### src/rtl/deconv_kernel_phase_debug_readout.sv
// Debug dump of the phase SRAM: reads DEPTH words and serializes them MSB first.
// Optional macro DECONV_READOUT_PARITY_EN appends an even-parity bit to every word.
module deconv_kernel_phase_debug_readout #(
    parameter int DATA_WIDTH = 16,
    parameter int DEPTH      = 2048,
    parameter int CNT_WIDTH  = 12
) (
    input  logic                  clk,
    input  logic                  rst_n,
    input  logic                  debug,
    input  logic                  readout_start,
    input  logic [DATA_WIDTH-1:0] rdata,
    output logic                  debug_read_trig,
    input  logic                  ser_ready,
    output logic                  ser_data,
    output logic                  ser_valid,
    output logic                  ser_word_last,
    output logic                  busy,
    output logic                  done
);

`ifdef DECONV_READOUT_PARITY_EN
    localparam int WORD_BITS = DATA_WIDTH + 1;
`else
    localparam int WORD_BITS = DATA_WIDTH;
`endif
    localparam int                   BIT_W     = $clog2(WORD_BITS);
    localparam logic [BIT_W-1:0]     LAST_BIT  = BIT_W'(WORD_BITS - 1);
    localparam logic [CNT_WIDTH-1:0] LAST_WORD = CNT_WIDTH'(DEPTH - 1);

    typedef enum logic [2:0] {IDLE, PRIME, LOAD, SHIFT, FINISH} state_e;

    state_e               state_q;
    logic [WORD_BITS-1:0] shreg_q;
    logic [BIT_W-1:0]     bit_q;
    logic [CNT_WIDTH-1:0] word_q;
    logic                 trig_q, valid_q, last_q, busy_q, done_q;
    logic [WORD_BITS-1:0] load_word;

`ifdef DECONV_READOUT_PARITY_EN
    assign load_word = {rdata, ^rdata};
`else
    assign load_word = rdata;
`endif

    // ser_data is the shift-register MSB; the register is kept zero outside SHIFT.
    always_ff @(posedge clk or negedge rst_n) begin
        if (!rst_n) begin
            state_q <= IDLE;
            shreg_q <= '0;
            bit_q   <= '0;
            word_q  <= '0;
            trig_q  <= 1'b0;
            valid_q <= 1'b0;
            last_q  <= 1'b0;
            busy_q  <= 1'b0;
            done_q  <= 1'b0;
        end else begin
            trig_q <= 1'b0;
            done_q <= 1'b0;
            if (state_q != IDLE && !debug) begin
                state_q <= IDLE;
                shreg_q <= '0;
                bit_q   <= '0;
                word_q  <= '0;
                valid_q <= 1'b0;
                last_q  <= 1'b0;
                busy_q  <= 1'b0;
            end else begin
                case (state_q)
                    IDLE: begin
                        if (readout_start && debug) begin
                            state_q <= PRIME;
                            busy_q  <= 1'b1;
                            word_q  <= '0;
                            bit_q   <= '0;
                            shreg_q <= '0;
                        end
                    end
                    PRIME: begin
                        state_q <= LOAD;
                        trig_q  <= 1'b1;
                    end
                    LOAD: begin
                        state_q <= SHIFT;
                        shreg_q <= load_word;
                        bit_q   <= '0;
                        valid_q <= 1'b1;
                        last_q  <= 1'b0;
                    end
                    SHIFT: begin
                        if (ser_ready) begin
                            if (bit_q == LAST_BIT) begin
                                shreg_q <= '0;
                                bit_q   <= '0;
                                valid_q <= 1'b0;
                                last_q  <= 1'b0;
                                if (word_q == LAST_WORD) begin
                                    state_q <= FINISH;
                                    done_q  <= 1'b1;
                                end else begin
                                    // Next word's read was issued by the previous trig pulse.
                                    word_q  <= word_q + CNT_WIDTH'(1);
                                    state_q <= LOAD;
                                    trig_q  <= 1'b1;
                                end
                            end else begin
                                shreg_q <= {shreg_q[WORD_BITS-2:0], 1'b0};
                                last_q  <= ((bit_q + BIT_W'(1)) == LAST_BIT);
                                bit_q   <= bit_q + BIT_W'(1);
                            end
                        end
                    end
                    FINISH: begin
                        state_q <= IDLE;
                        busy_q  <= 1'b0;
                        word_q  <= '0;
                    end
                    default: state_q <= IDLE;
                endcase
            end
        end
    end

    assign debug_read_trig = trig_q;
    assign ser_data        = shreg_q[WORD_BITS-1];
    assign ser_valid       = valid_q;
    assign ser_word_last   = last_q;
    assign busy            = busy_q;
    assign done            = done_q;

endmodule

### config.mk
export PLATFORM = ihp-sg13g2
export DESIGN_NAME = deconv_kernel_phase_debug_readout
export DESIGN_NICKNAME = d
export VERILOG_FILES = /design/src/rtl/deconv_kernel_phase_debug_readout.sv
export SDC_FILE = /design/constraint.sdc
export NUM_CORES = 1
export LEC_CHECK = 0
export BUFFER_PORTS_ARGS = -buffer_cell sg13g2_buf_2
export CORE_MARGIN = 20
export CORE_UTILIZATION = 35
export DETAILED_ROUTE_END_ITERATION = 8
export PLACE_DENSITY_LB_ADDON = 0.2
export SYNTH_ARGS = -nofsm -noshare
export SYNTH_HDL_FRONTEND = slang
export SYNTH_SLANG_ARGS = --single-unit
### constraint.sdc
create_clock -name clk -period 2.5 [get_ports clk]
set_clock_uncertainty 0.2 [all_clocks]
set_input_delay 0.25 -clock clk [delete_from_list [all_inputs] [get_ports clk]]
set_output_delay 0.25 -clock clk [all_outputs]
set_load 0.02 [all_outputs]
==> out/qor.yml, run 1 <==
outcome: "finished clean"
cts-htree-levels: 3
path_class: "reg2reg"
number_of_failing_hold_endpoints_at_the_final_stage: 0
tritoncts: "done"
hold_path_class: "in2reg"
required_ps: 2410
clk_sink_count: 40
post_syn_area_mm2: 0.00385
initial_core_util: 0.361
grt_setup_unrepaired: "false"
die_width_um: 145
achievable-frequency_mhz: 602
setup_repair_bufs_after_cts: 0
gp_congestion: 0.500
first_global_vias: 1923
startpoint_type_of_the_worst_setup_path: "register"
placed_cells_incl_taps: 274
cts_buffer_depth: 2
nNetsFinal: 308
dpl_hpwl_mm: 5.35
route.metal3.wl_mm: 3.06
clock_pin_slew_of_the_registers_on_the_worst_case_setup_and_hold_paths_ps: 40
die_area_mm2: 0.0210
vias: 1844
combined_area_of_the_multi_input_logic_cells_mm2: 0.00161
grt_remaining_overflow: 0
cts.root.buffer_cell: "sg13g2_buf_4"
total_non_filler_cell_area_in_the_finished_layout_mm2: 0.00421
core.rowCount: 27
max-slew-margin-rel: 0.903
total_of_max_cap_violations: 0
fraction_of_final_layout_cells_with_drive_strength_greater_than_1: 0.140
wirelength_metal2_mm: 3.81
worst_ir_drop_vdd_uv: 4250
timing.final.crit_share: 0.664
clock_latency_ps: 230
end_kind: "register"
diodes: 0
number_of_max_fanout_violations_in_the_final_report: 0
synth_seq_cells: 40
final_max_slew_viol_count: 0
report.power.total_mw: 1.96
placement.io_buffers: 26
stdcell_count: 285
gate_count_post_synth: 242
tapCellCount: 0
netlist.top_cell.by_area: "sg13g2_dfrbpq_1"
floorplan_core_area_mm2: 0.0107
wire_length_reported_by_the_detailed_router_mm: 7.08
cts_made_buffers: 9
timing.critical_path.fanout_max: 8
worst_ep_arrival_time_ps: 1570
antenna_found_initial: 0
final_common_cell: "sg13g2_dfrbpq_1"
layout_common_cells: "sg13g2_dfrbpq_1 (40), sg13g2_o21ai_1 (38), sg13g2_nand2_1 (33)"
grtUsageTotal: 0.0484
route.detailed.drc: 0
yosysWarnings: 1
detail_route.vias_per_cell: 6.47
timing.final.setup_violations: 0
final_util: 0.394
metal4_length_um: 201
floorplan.die.height_um: 145
io_count: 27
area_delta_synth_final_pct: 9.19
final.fill_count: 683
route.detailed.wl_per_inst_um: 24.8
totalNegativeSetupSlack_ps: 0
period_needed_ps: 1660
layout.area.seq_mm2: 0.00196
synth.yosys.seq_area_share: 0.509
power.density_cell_area_mw_per_mm2: 466
synthDominantCellAreaShare: 0.509
tightestPinTransition_ps: 244
starting_drc_count_in_detailed_routing: 119
detailedRoute.firstPassIterationCount: 4
syn-mean-instance-area_um2: 15.9
synth.area.top_cells: "sg13g2_dfrbpq_1 (51%), sg13g2_o21ai_1 (9.0%), sg13g2_a22oi_1 (7.3%), sg13g2_nand2_1 (6.2%), sg13g2_nand3_1 (3.1%)"
synth.distinct_cells: 28
synth.net_count: 263
antenna_violating_nets_post_route: 0
maximum_number_of_pins_on_one_net_before_global_route_repair: 9
grt_pass1_wl_mm: 11.6
placed_cell_area_mm2: 0.00404
total_leakage_power_nw: 419
area by class of cell:
class                      count  share of cell area
multi-input combinational    171               0.383
timing repair buffer          48              0.0984
sequential                    40               0.466
clock buffer                   9              0.0311
inverter                      17              0.0220
cell usage after synthesis (all sizes together):
library cell,count
dfrbpq,40
o21ai,38
nand2,33
a22oi,26
inv,17
buf,14
nand3,13
nor2,12
a21oi,8
and2,8
nand4,7
a21o,6
nor2b,5
nand2b,4
nor3,3
mux2,2
nand3b,2
nor4,2
and3,1
or2,1
cells by family (layout without fill, tap and decap cells):
family | count (synthesis) | after routing | share of synthesized area
flops | 40 | 40 | 0.509
mux | 2 | 2 | 0.00942
compound gates | 78 | 78 | 0.203
buf+inv | 31 | 74 | 0.0735
simple gates | 91 | 91 | 0.205
where the power goes:
| part | switching, mW | internal (mW) | total (mW) |
|---|---|---|---|
| Combinational | 0.342 | 0.189 | 0.531 |
| Clock | 0.143 | 0.132 | 0.276 |
| Sequential | 0.0630 | 1.09 | 1.15 |
| Total | 0.548 | 1.41 | 1.96 |
state kept, by name (all words and copies together), names as in the netlist:
name	flops
state_q	3
debug_read_trig	1
bit_q	4
word_q	12
busy	1
ser_valid	1
done	1
shreg_q	16
ser_word_last	1
per-layer routing:
layer | vias up | track usage | part of all wire
Metal5 | - | 0 | 0.00028
Metal4 | 2 | 0 | 0.028
Metal3 | 36 | 0.0758 | 0.43
Metal2 | 833 | 0.123 | 0.54
Metal1 | 973 | - | -
final timing paths:
kind | from | endpoint | slack [ps] | cells past startpoint
min in group asynchronous | rst_n | shreg_q[9] | 380 | 2
max | bit_q[1] | word_q[0] | 840 | 5
max reg2reg | bit_q[1] | word_q[0] | 840 | 5
min reg2reg | shreg_q[11] | shreg_q[11] | 90 | 2
max in group asynchronous | rst_n | ser_word_last | 1150 | 4
min | rdata[11] | shreg_q[11] | 40 | 3
worst max-delay path, cell delays in order (launching register included):
cell	delay, ps
sg13g2_dfrbpq_1	250
sg13g2_nand4_1	240
sg13g2_o21ai_1	280
sg13g2_and2_1	200
sg13g2_buf_1	190
sg13g2_mux2_1	190
metrics by stage:
stage / worst slack, ps / hold WS, ps
2_1_floorplan: 1210 / 63.5
3_3_place_gp: 932 / 72.5
3_5_place_dp: 882 / 79.2
4_1_cts: 867 / 6.18
5_1_grt: 755 / 13.2
6_report: 839 / 35.5
repair_timing:
item,4_1_cts,5_1_grt
endpoints found under the hold margin,1,2
resized for setup,0,0
hold buffers,1,1
endpoints found under the setup margin,0,0
Note: power is estimated with default switching activity, not from simulation.
==> inputs of run 2 (changes only) <==
clock period = 1.62 ns   (was 2.5 ns; I/O delays follow)
==> run 2 against run 1 <==
Compared with the run above:
- highest routed layer is now Metal4
- combinational power rose by 65%
- sequential share of layout area fell by 3.4 points
- die area did not move
- via count rose by 7.7%
- critical endpoint is now word_q[4]
- first-iteration DRC count fell by 13%
- total power rose by 57%
- non-clock buffer count rose by 23
- routed wire length rose by 4.4%
- critical path depth rose by 3
- register-to-register slack got worse by 680 ps
- largest cell class unchanged
- clock-buffer cell count did not move
==> out/qor.yml, run 2 (synthesis results as in run 1) <==
outcome: "finished clean"
timing.final.crit_share: 0.931
combined_area_of_the_multi_input_logic_cells_mm2: 0.00161  # unchanged
clock_pin_slew_of_the_registers_on_the_worst_case_setup_and_hold_paths_ps: 40  # about the same
worst_ep_arrival_time_ps: 1400  # -170 ps
layout_common_cells: "sg13g2_dfrbpq_1 (40), sg13g2_o21ai_1 (38), sg13g2_nand2_1 (33)"
final_max_slew_viol_count: 0  # unchanged
diodes: 0  # unchanged
initial_core_util: 0.361  # unchanged
tapCellCount: 0  # unchanged
antenna_violating_nets_post_route: 0  # unchanged
tightestPinTransition_ps: 243  # -0.608 ps
grt_setup_unrepaired: "false"
placement.io_buffers: 26  # unchanged
antenna_found_initial: 0  # unchanged
worst_setup_path_startpoint: "debug"
cts_made_buffers: 9  # unchanged
r2r_setup_slack_ps: 160  # -680 ps
starting_drc_count_in_detailed_routing: 103  # -13%
startpoint_type_of_the_worst_setup_path: "input port"
hold_path_class: "in2reg"
period_needed_ps: 1510
max-slew-margin-rel: 0.903  # about the same
detailedRoute.firstPassIterationCount: 4  # unchanged
power.density_cell_area_mw_per_mm2: 681  # +46%
max_stage_delay_ps: 360  # +80 ps
path_class: "in2reg"
number_of_gates_on_the_worst_path_with_buffers_counted: 8  # +3
regToRegEndpoint: "word_q[10]"
setup_repair_bufs_after_cts: 0  # unchanged
detail_route.vias_per_cell: 6.45  # -0.34%
grtUsageTotal: 0.0502  # +0.00180
crit_chain: "dlygate4sd3_1 -> buf_2 -> and2_1 -> a22oi_1 -> or2_1 -> buf_1 -> nand4_1 -> a22oi_1"
core.rowCount: 27  # unchanged
clk_sink_count: 40  # unchanged
cpMostUsedCell: "sg13g2_a22oi_1"
route.detailed.wl_per_inst_um: 24.0  # -3.4%
io_count: 27  # unchanged
required_ps: 1520  # -890 ps
ff2ff_path_depth: 6  # +1
path_delay_family: "buffers and inverters"
holdBufCountCts: 19  # +18
first_global_vias: 1975  # +2.7%
grt_remaining_overflow: 0  # unchanged
tritoncts: "done"
placed_cell_area_mm2: 0.00409  # +1.2%
die_width_um: 145  # unchanged
grt_pass1_wl_mm: 12.1  # +3.8%
cts_buffer_depth: 2  # unchanged
final.fill_count: 682  # -0.15%
cts.root.buffer_cell: "sg13g2_buf_4"
final_common_cell: "sg13g2_dfrbpq_1"
maximum_number_of_pins_on_one_net_before_global_route_repair: 9  # unchanged
largest_register_ffs: 16  # unchanged
total_of_max_cap_violations: 0  # unchanged
worstSetupEndpoint: "word_q[4]"
total_non_filler_cell_area_in_the_finished_layout_mm2: 0.00453  # +7.8%
timing.critical_path.fanout_max: 7  # -1
gp_congestion: 0.500  # -0.12%
floorplan.die.height_um: 145  # unchanged
worst_ir_drop_vdd_uv: 3970  # -6.6%
clock_latency_ps: 230  # about the same
nNetsFinal: 331  # +7.5%
reg2reg_from: "state_q[1]"
die_area_mm2: 0.0210  # unchanged
totalNegativeSetupSlack_ps: 0  # unchanged
largest_register: "shreg_q"
cts-htree-levels: 3  # unchanged
end_kind: "register"
layout_top_registers: "shreg_q x16, word_q x12, bit_q x4"
achievable-frequency_mhz: 663
wire_length_reported_by_the_detailed_router_mm: 7.38  # +4.4%
fraction_of_final_layout_cells_with_drive_strength_greater_than_1: 0.140  # -0.000740
vias: 1986  # +7.7%
crit_buf_inv: 3  # +2
timing.final.setup_violations: 0  # unchanged
floorplan_core_area_mm2: 0.0107  # unchanged
dpl_hpwl_mm: 5.44  # +1.7%
slowest_stage: "sg13g2_dlygate4sd3_1"
number_of_max_fanout_violations_in_the_final_report: 0  # unchanged
number_of_failing_hold_endpoints_at_the_final_stage: 0  # unchanged
ctsResizeCount: 0  # unchanged
route.detailed.drc: 0  # unchanged
area_delta_synth_final_pct: 17.7
layout.area.seq_mm2: 0.00196  # unchanged
total_leakage_power_nw: 401  # -4.2%
## run 2: changes by cell type in the layout (fill, tap and decap cells not counted)
cell / delta
sg13g2_dlygate4sd3_1: +17
sg13g2_buf_1: +3
sg13g2_buf_2: +3
## run 2: metrics by stage
step	setup WS (ps)	total power, mW	hold WS (ps)	std cells	util
2_1_floorplan	383	2.46	59.0	242	-
3_3_place_gp	216	2.65	74.6	280	0.383
3_5_place_dp	167	2.65	80.8	280	0.383
4_1_cts	111	3.10	18.1	308	0.424
5_1_grt	11.7	3.26	22.6	308	0.424
6_report	112	3.08	28.6	308	0.424
## run 2: power by group
group / internal [mW] / switching (mW)
logic: 0.333 / 0.541
clock network: 0.204 / 0.220
registers: 1.68 / 0.105
total: 2.22 / 0.866
## run 2: worst min-delay path, stage by stage
cell and delay (ps):
sg13g2_buf_2 60, sg13g2_a21oi_1 80, sg13g2_nor4_1 40, sg13g2_a21o_1 80
## run 2: layout make-up
cell class / instances / share of cell area
multi-input cells: 171 / 0.355
flip-flops and latches: 40 / 0.432
clock buffers: 9 / 0.0288
inverters: 17 / 0.0204
repair buffers: 71 / 0.163
## run 2: per-layer routing
layer   wire length, um  up-vias  global-route usage
Metal1                -     1019                   -
Metal2             3910      907               0.133
Metal3             3180       60              0.0749
Metal4              299        0                   0
Metal5                0        -                   0
## run 2: worst min path at each step
stage / cells after the start / end / start / slack [ps]
global placement: 2 / shreg_q[14] / shreg_q[14] / 70
floorplan: 0 / bit_q[0] / rst_n / 60
CTS: 4 / busy / readout_start / 20
finish: 4 / busy / readout_start / 30
global route: 4 / busy / readout_start / 20
detailed placement: 2 / shreg_q[10] / shreg_q[10] / 80
==> inputs of run 3 (changes only) <==
clock period = 1.53 ns   (was 1.62 ns; I/O delays follow)
==> run 3 against run 2 <==
Compared with the run above:
- worst hold slack better by 16 ps
- sequential share of layout area shrank 0.53 points
- routed wire length rose by 0.85%
- sequential power increased by 5%
- critical path depth grew 1
- via count decreased by 0.91%
- combinational power rose by 12%
- worst setup slack got worse by 17 ps
- utilization up 0.53 points
- register-to-register slack worse by 40 ps
- critical path type unchanged
- highest routed layer unchanged
==> out/qor.yml, run 3 (synthesis results as in run 1) <==
wire_length_reported_by_the_detailed_router_mm: 7.45  # +0.85%
antenna_violating_nets_post_route: 0  # unchanged
number_of_gates_on_the_worst_path_with_buffers_counted: 9  # +1
startpoint_type_of_the_worst_setup_path: "input port"
tightestPinTransition_ps: 263  # +20.2 ps
switching_power_uw: 923  # +6.6%
largest_register_ffs: 16  # unchanged
die_width_um: 145  # unchanged
outcome: "finished clean"
total_of_max_cap_violations: 0  # unchanged
number_of_max_fanout_violations_in_the_final_report: 0  # unchanged
combined_area_of_the_multi_input_logic_cells_mm2: 0.00161  # unchanged
die_area_mm2: 0.0210  # unchanged
path_delay_family: "buffers and inverters"
tritoncts: "done"
final_max_slew_viol_count: 0  # unchanged
hold_slack_ps: 45.0  # +16.3 ps
nNetsFinal: 338  # +2.1%
max-slew-margin-rel: 0.895  # -0.00805
layout.area.seq_mm2: 0.00196  # unchanged
io_count: 27  # unchanged
crit_buf_inv: 4  # +1
hold_path_class: "in2reg"
worst_ir_drop_vdd_uv: 3550  # -11%
clk_sink_count: 40  # unchanged
cpMostUsedCell: "sg13g2_a22oi_1"
clock_pin_slew_of_the_registers_on_the_worst_case_setup_and_hold_paths_ps: 40  # about the same
vias: 1968  # -0.91%
tapCellCount: 0  # unchanged
worst_ep_arrival_time_ps: 1330  # -70 ps
stdcell_count: 315  # +2.3%
layout_top_registers: "shreg_q x16, word_q x12, bit_q x4"
power.density_cell_area_mw_per_mm2: 719  # +5.7%
cts_buffer_depth: 2  # unchanged
route.detailed.drc: 0  # unchanged
starting_drc_count_in_detailed_routing: 141  # +37%
clock_latency_ps: 230  # about the same
achievable-frequency_mhz: 697
cts-htree-levels: 3  # unchanged
grt_setup_unrepaired: "false"
pwr-share-clk: 0.135  # -0.002
path_class: "in2reg"
max_stage_delay_ps: 340  # -20 ps
hold_path_stages: 5  # +1
largest_register: "shreg_q"
route.detailed.wl_per_inst_um: 23.6  # -1.4%
antenna_found_initial: 0  # unchanged
cts_made_buffers: 9  # unchanged
required_ps: 1430  # -90 ps
layout_common_cells: "sg13g2_dfrbpq_1 (40), sg13g2_o21ai_1 (38), sg13g2_nand2_1 (33)"
cts.root.buffer_cell: "sg13g2_buf_4"
ff2ff_path_depth: 6  # unchanged
totalNegativeSetupSlack_ps: 0  # unchanged
switching_share: 0.280  # -0.00113
timing.final.crit_share: 0.938
report.power.total_mw: 3.30  # +7.0%
p_int_mw: 2.38  # +7.2%
floorplan.die.height_um: 145  # unchanged
fraction_of_final_layout_cells_with_drive_strength_greater_than_1: 0.137  # -0.00310
detailedRoute.firstPassIterationCount: 5  # +1
number_of_failing_hold_endpoints_at_the_final_stage: 0  # unchanged
timing.final.setup_violations: 0  # unchanged
initial_core_util: 0.361  # unchanged
timing.critical_path.fanout_max: 8  # +1
floorplan_core_area_mm2: 0.0107  # unchanged
maximum_number_of_pins_on_one_net_before_global_route_repair: 9  # unchanged
grt_remaining_overflow: 0  # unchanged
share_comb_of_total_power: 0.295  # +0.012
core.rowCount: 27  # unchanged
detail_route.vias_per_cell: 6.25  # -3.1%
end_kind: "register"
total_leakage_power_nw: 401  # -0.17%
gp_congestion: 0.500  # about the same
power.share.sequential: 0.570  # -0.009
placed_cells_incl_taps: 286  # +2.1%
placement.io_buffers: 26  # unchanged
period_needed_ps: 1440
first_global_vias: 1968  # -0.35%
slowest_stage: "sg13g2_dlygate4sd3_1"
crit_chain: "dlygate4sd3_1 -> buf_2 -> nand2_1 -> a22oi_1 -> or2_1 -> buf_4 -> buf_1 -> nand4_1 -> a22oi_1"
diodes: 0  # unchanged
grt_pass1_wl_mm: 11.9  # -1.3%
grtUsageTotal: 0.0501  # about the same
final.fill_count: 668  # -2.1%
dpl_hpwl_mm: 5.43  # -0.17%
area_delta_synth_final_pct: 19.1
final_common_cell: "sg13g2_dfrbpq_1"
## run 3: worst register-to-register path, stage by stage, from the launching register on
cell and delay [ps]:
sg13g2_dfrbpq_1 230, sg13g2_nor2b_2 160, sg13g2_nand2_1 100, sg13g2_o21ai_1 170, sg13g2_and2_1 210, sg13g2_buf_1 150
sg13g2_a22oi_1 80
## run 3: power by group through the flow
stage	sequential, mW	combinational [mW]	clock, mW
5_1_grt	1.90	1.09	0.509
3_3_place_gp	1.90	0.934	0
3_5_place_dp	1.90	0.929	0
2_1_floorplan	1.90	0.706	0
4_1_cts	1.88	0.965	0.466
6_report	1.88	0.975	0.446
## run 3: final timing paths
path                       slack [ps]           to           from
max in group asynchronous         480         busy          rst_n
setup reg to reg                  120   word_q[10]     state_q[1]
hold reg to reg                    90  shreg_q[10]    shreg_q[10]
hold / removal                     40   state_q[1]          debug
setup / recovery                   90   word_q[10]  readout_start
min in group asynchronous         340    word_q[1]          rst_n
## run 3: layout make-up
class,count,area share
sequential,40,0.427
timing repair buffer,78,0.174
multi-input combinational,171,0.351
clock buffer,9,0.0285
inverter,17,0.0202
## run 3: what timing repair did
action | 4_1_cts | 5_1_grt
setup endpoints to repair | 0 | 2
gates resized for setup | 0 | 1
setup buffers | 0 | 1
hold buffers | 19 | 0
endpoints found under the hold margin | 23 | 0
## run 3: per-layer routing
metal,part of all wire,wire [um],GRT usage,up-vias
Metal1,-,-,-,1033
Metal2,0.55,4130,0.132,909
Metal3,0.43,3200,0.0756,26
Metal4,0.016,117,0,0
Metal5,0,0,0,-
## run 3: stage by stage
step	area (um^2)	setup slack, ps	utilization
after floorplan	3850	293	-
after global placement	4140	143	0.388
after detailed placement	4140	129	0.388
after CTS	4580	102	0.429
after global routing	4590	14.3	0.430
final	4590	94.6	0.430
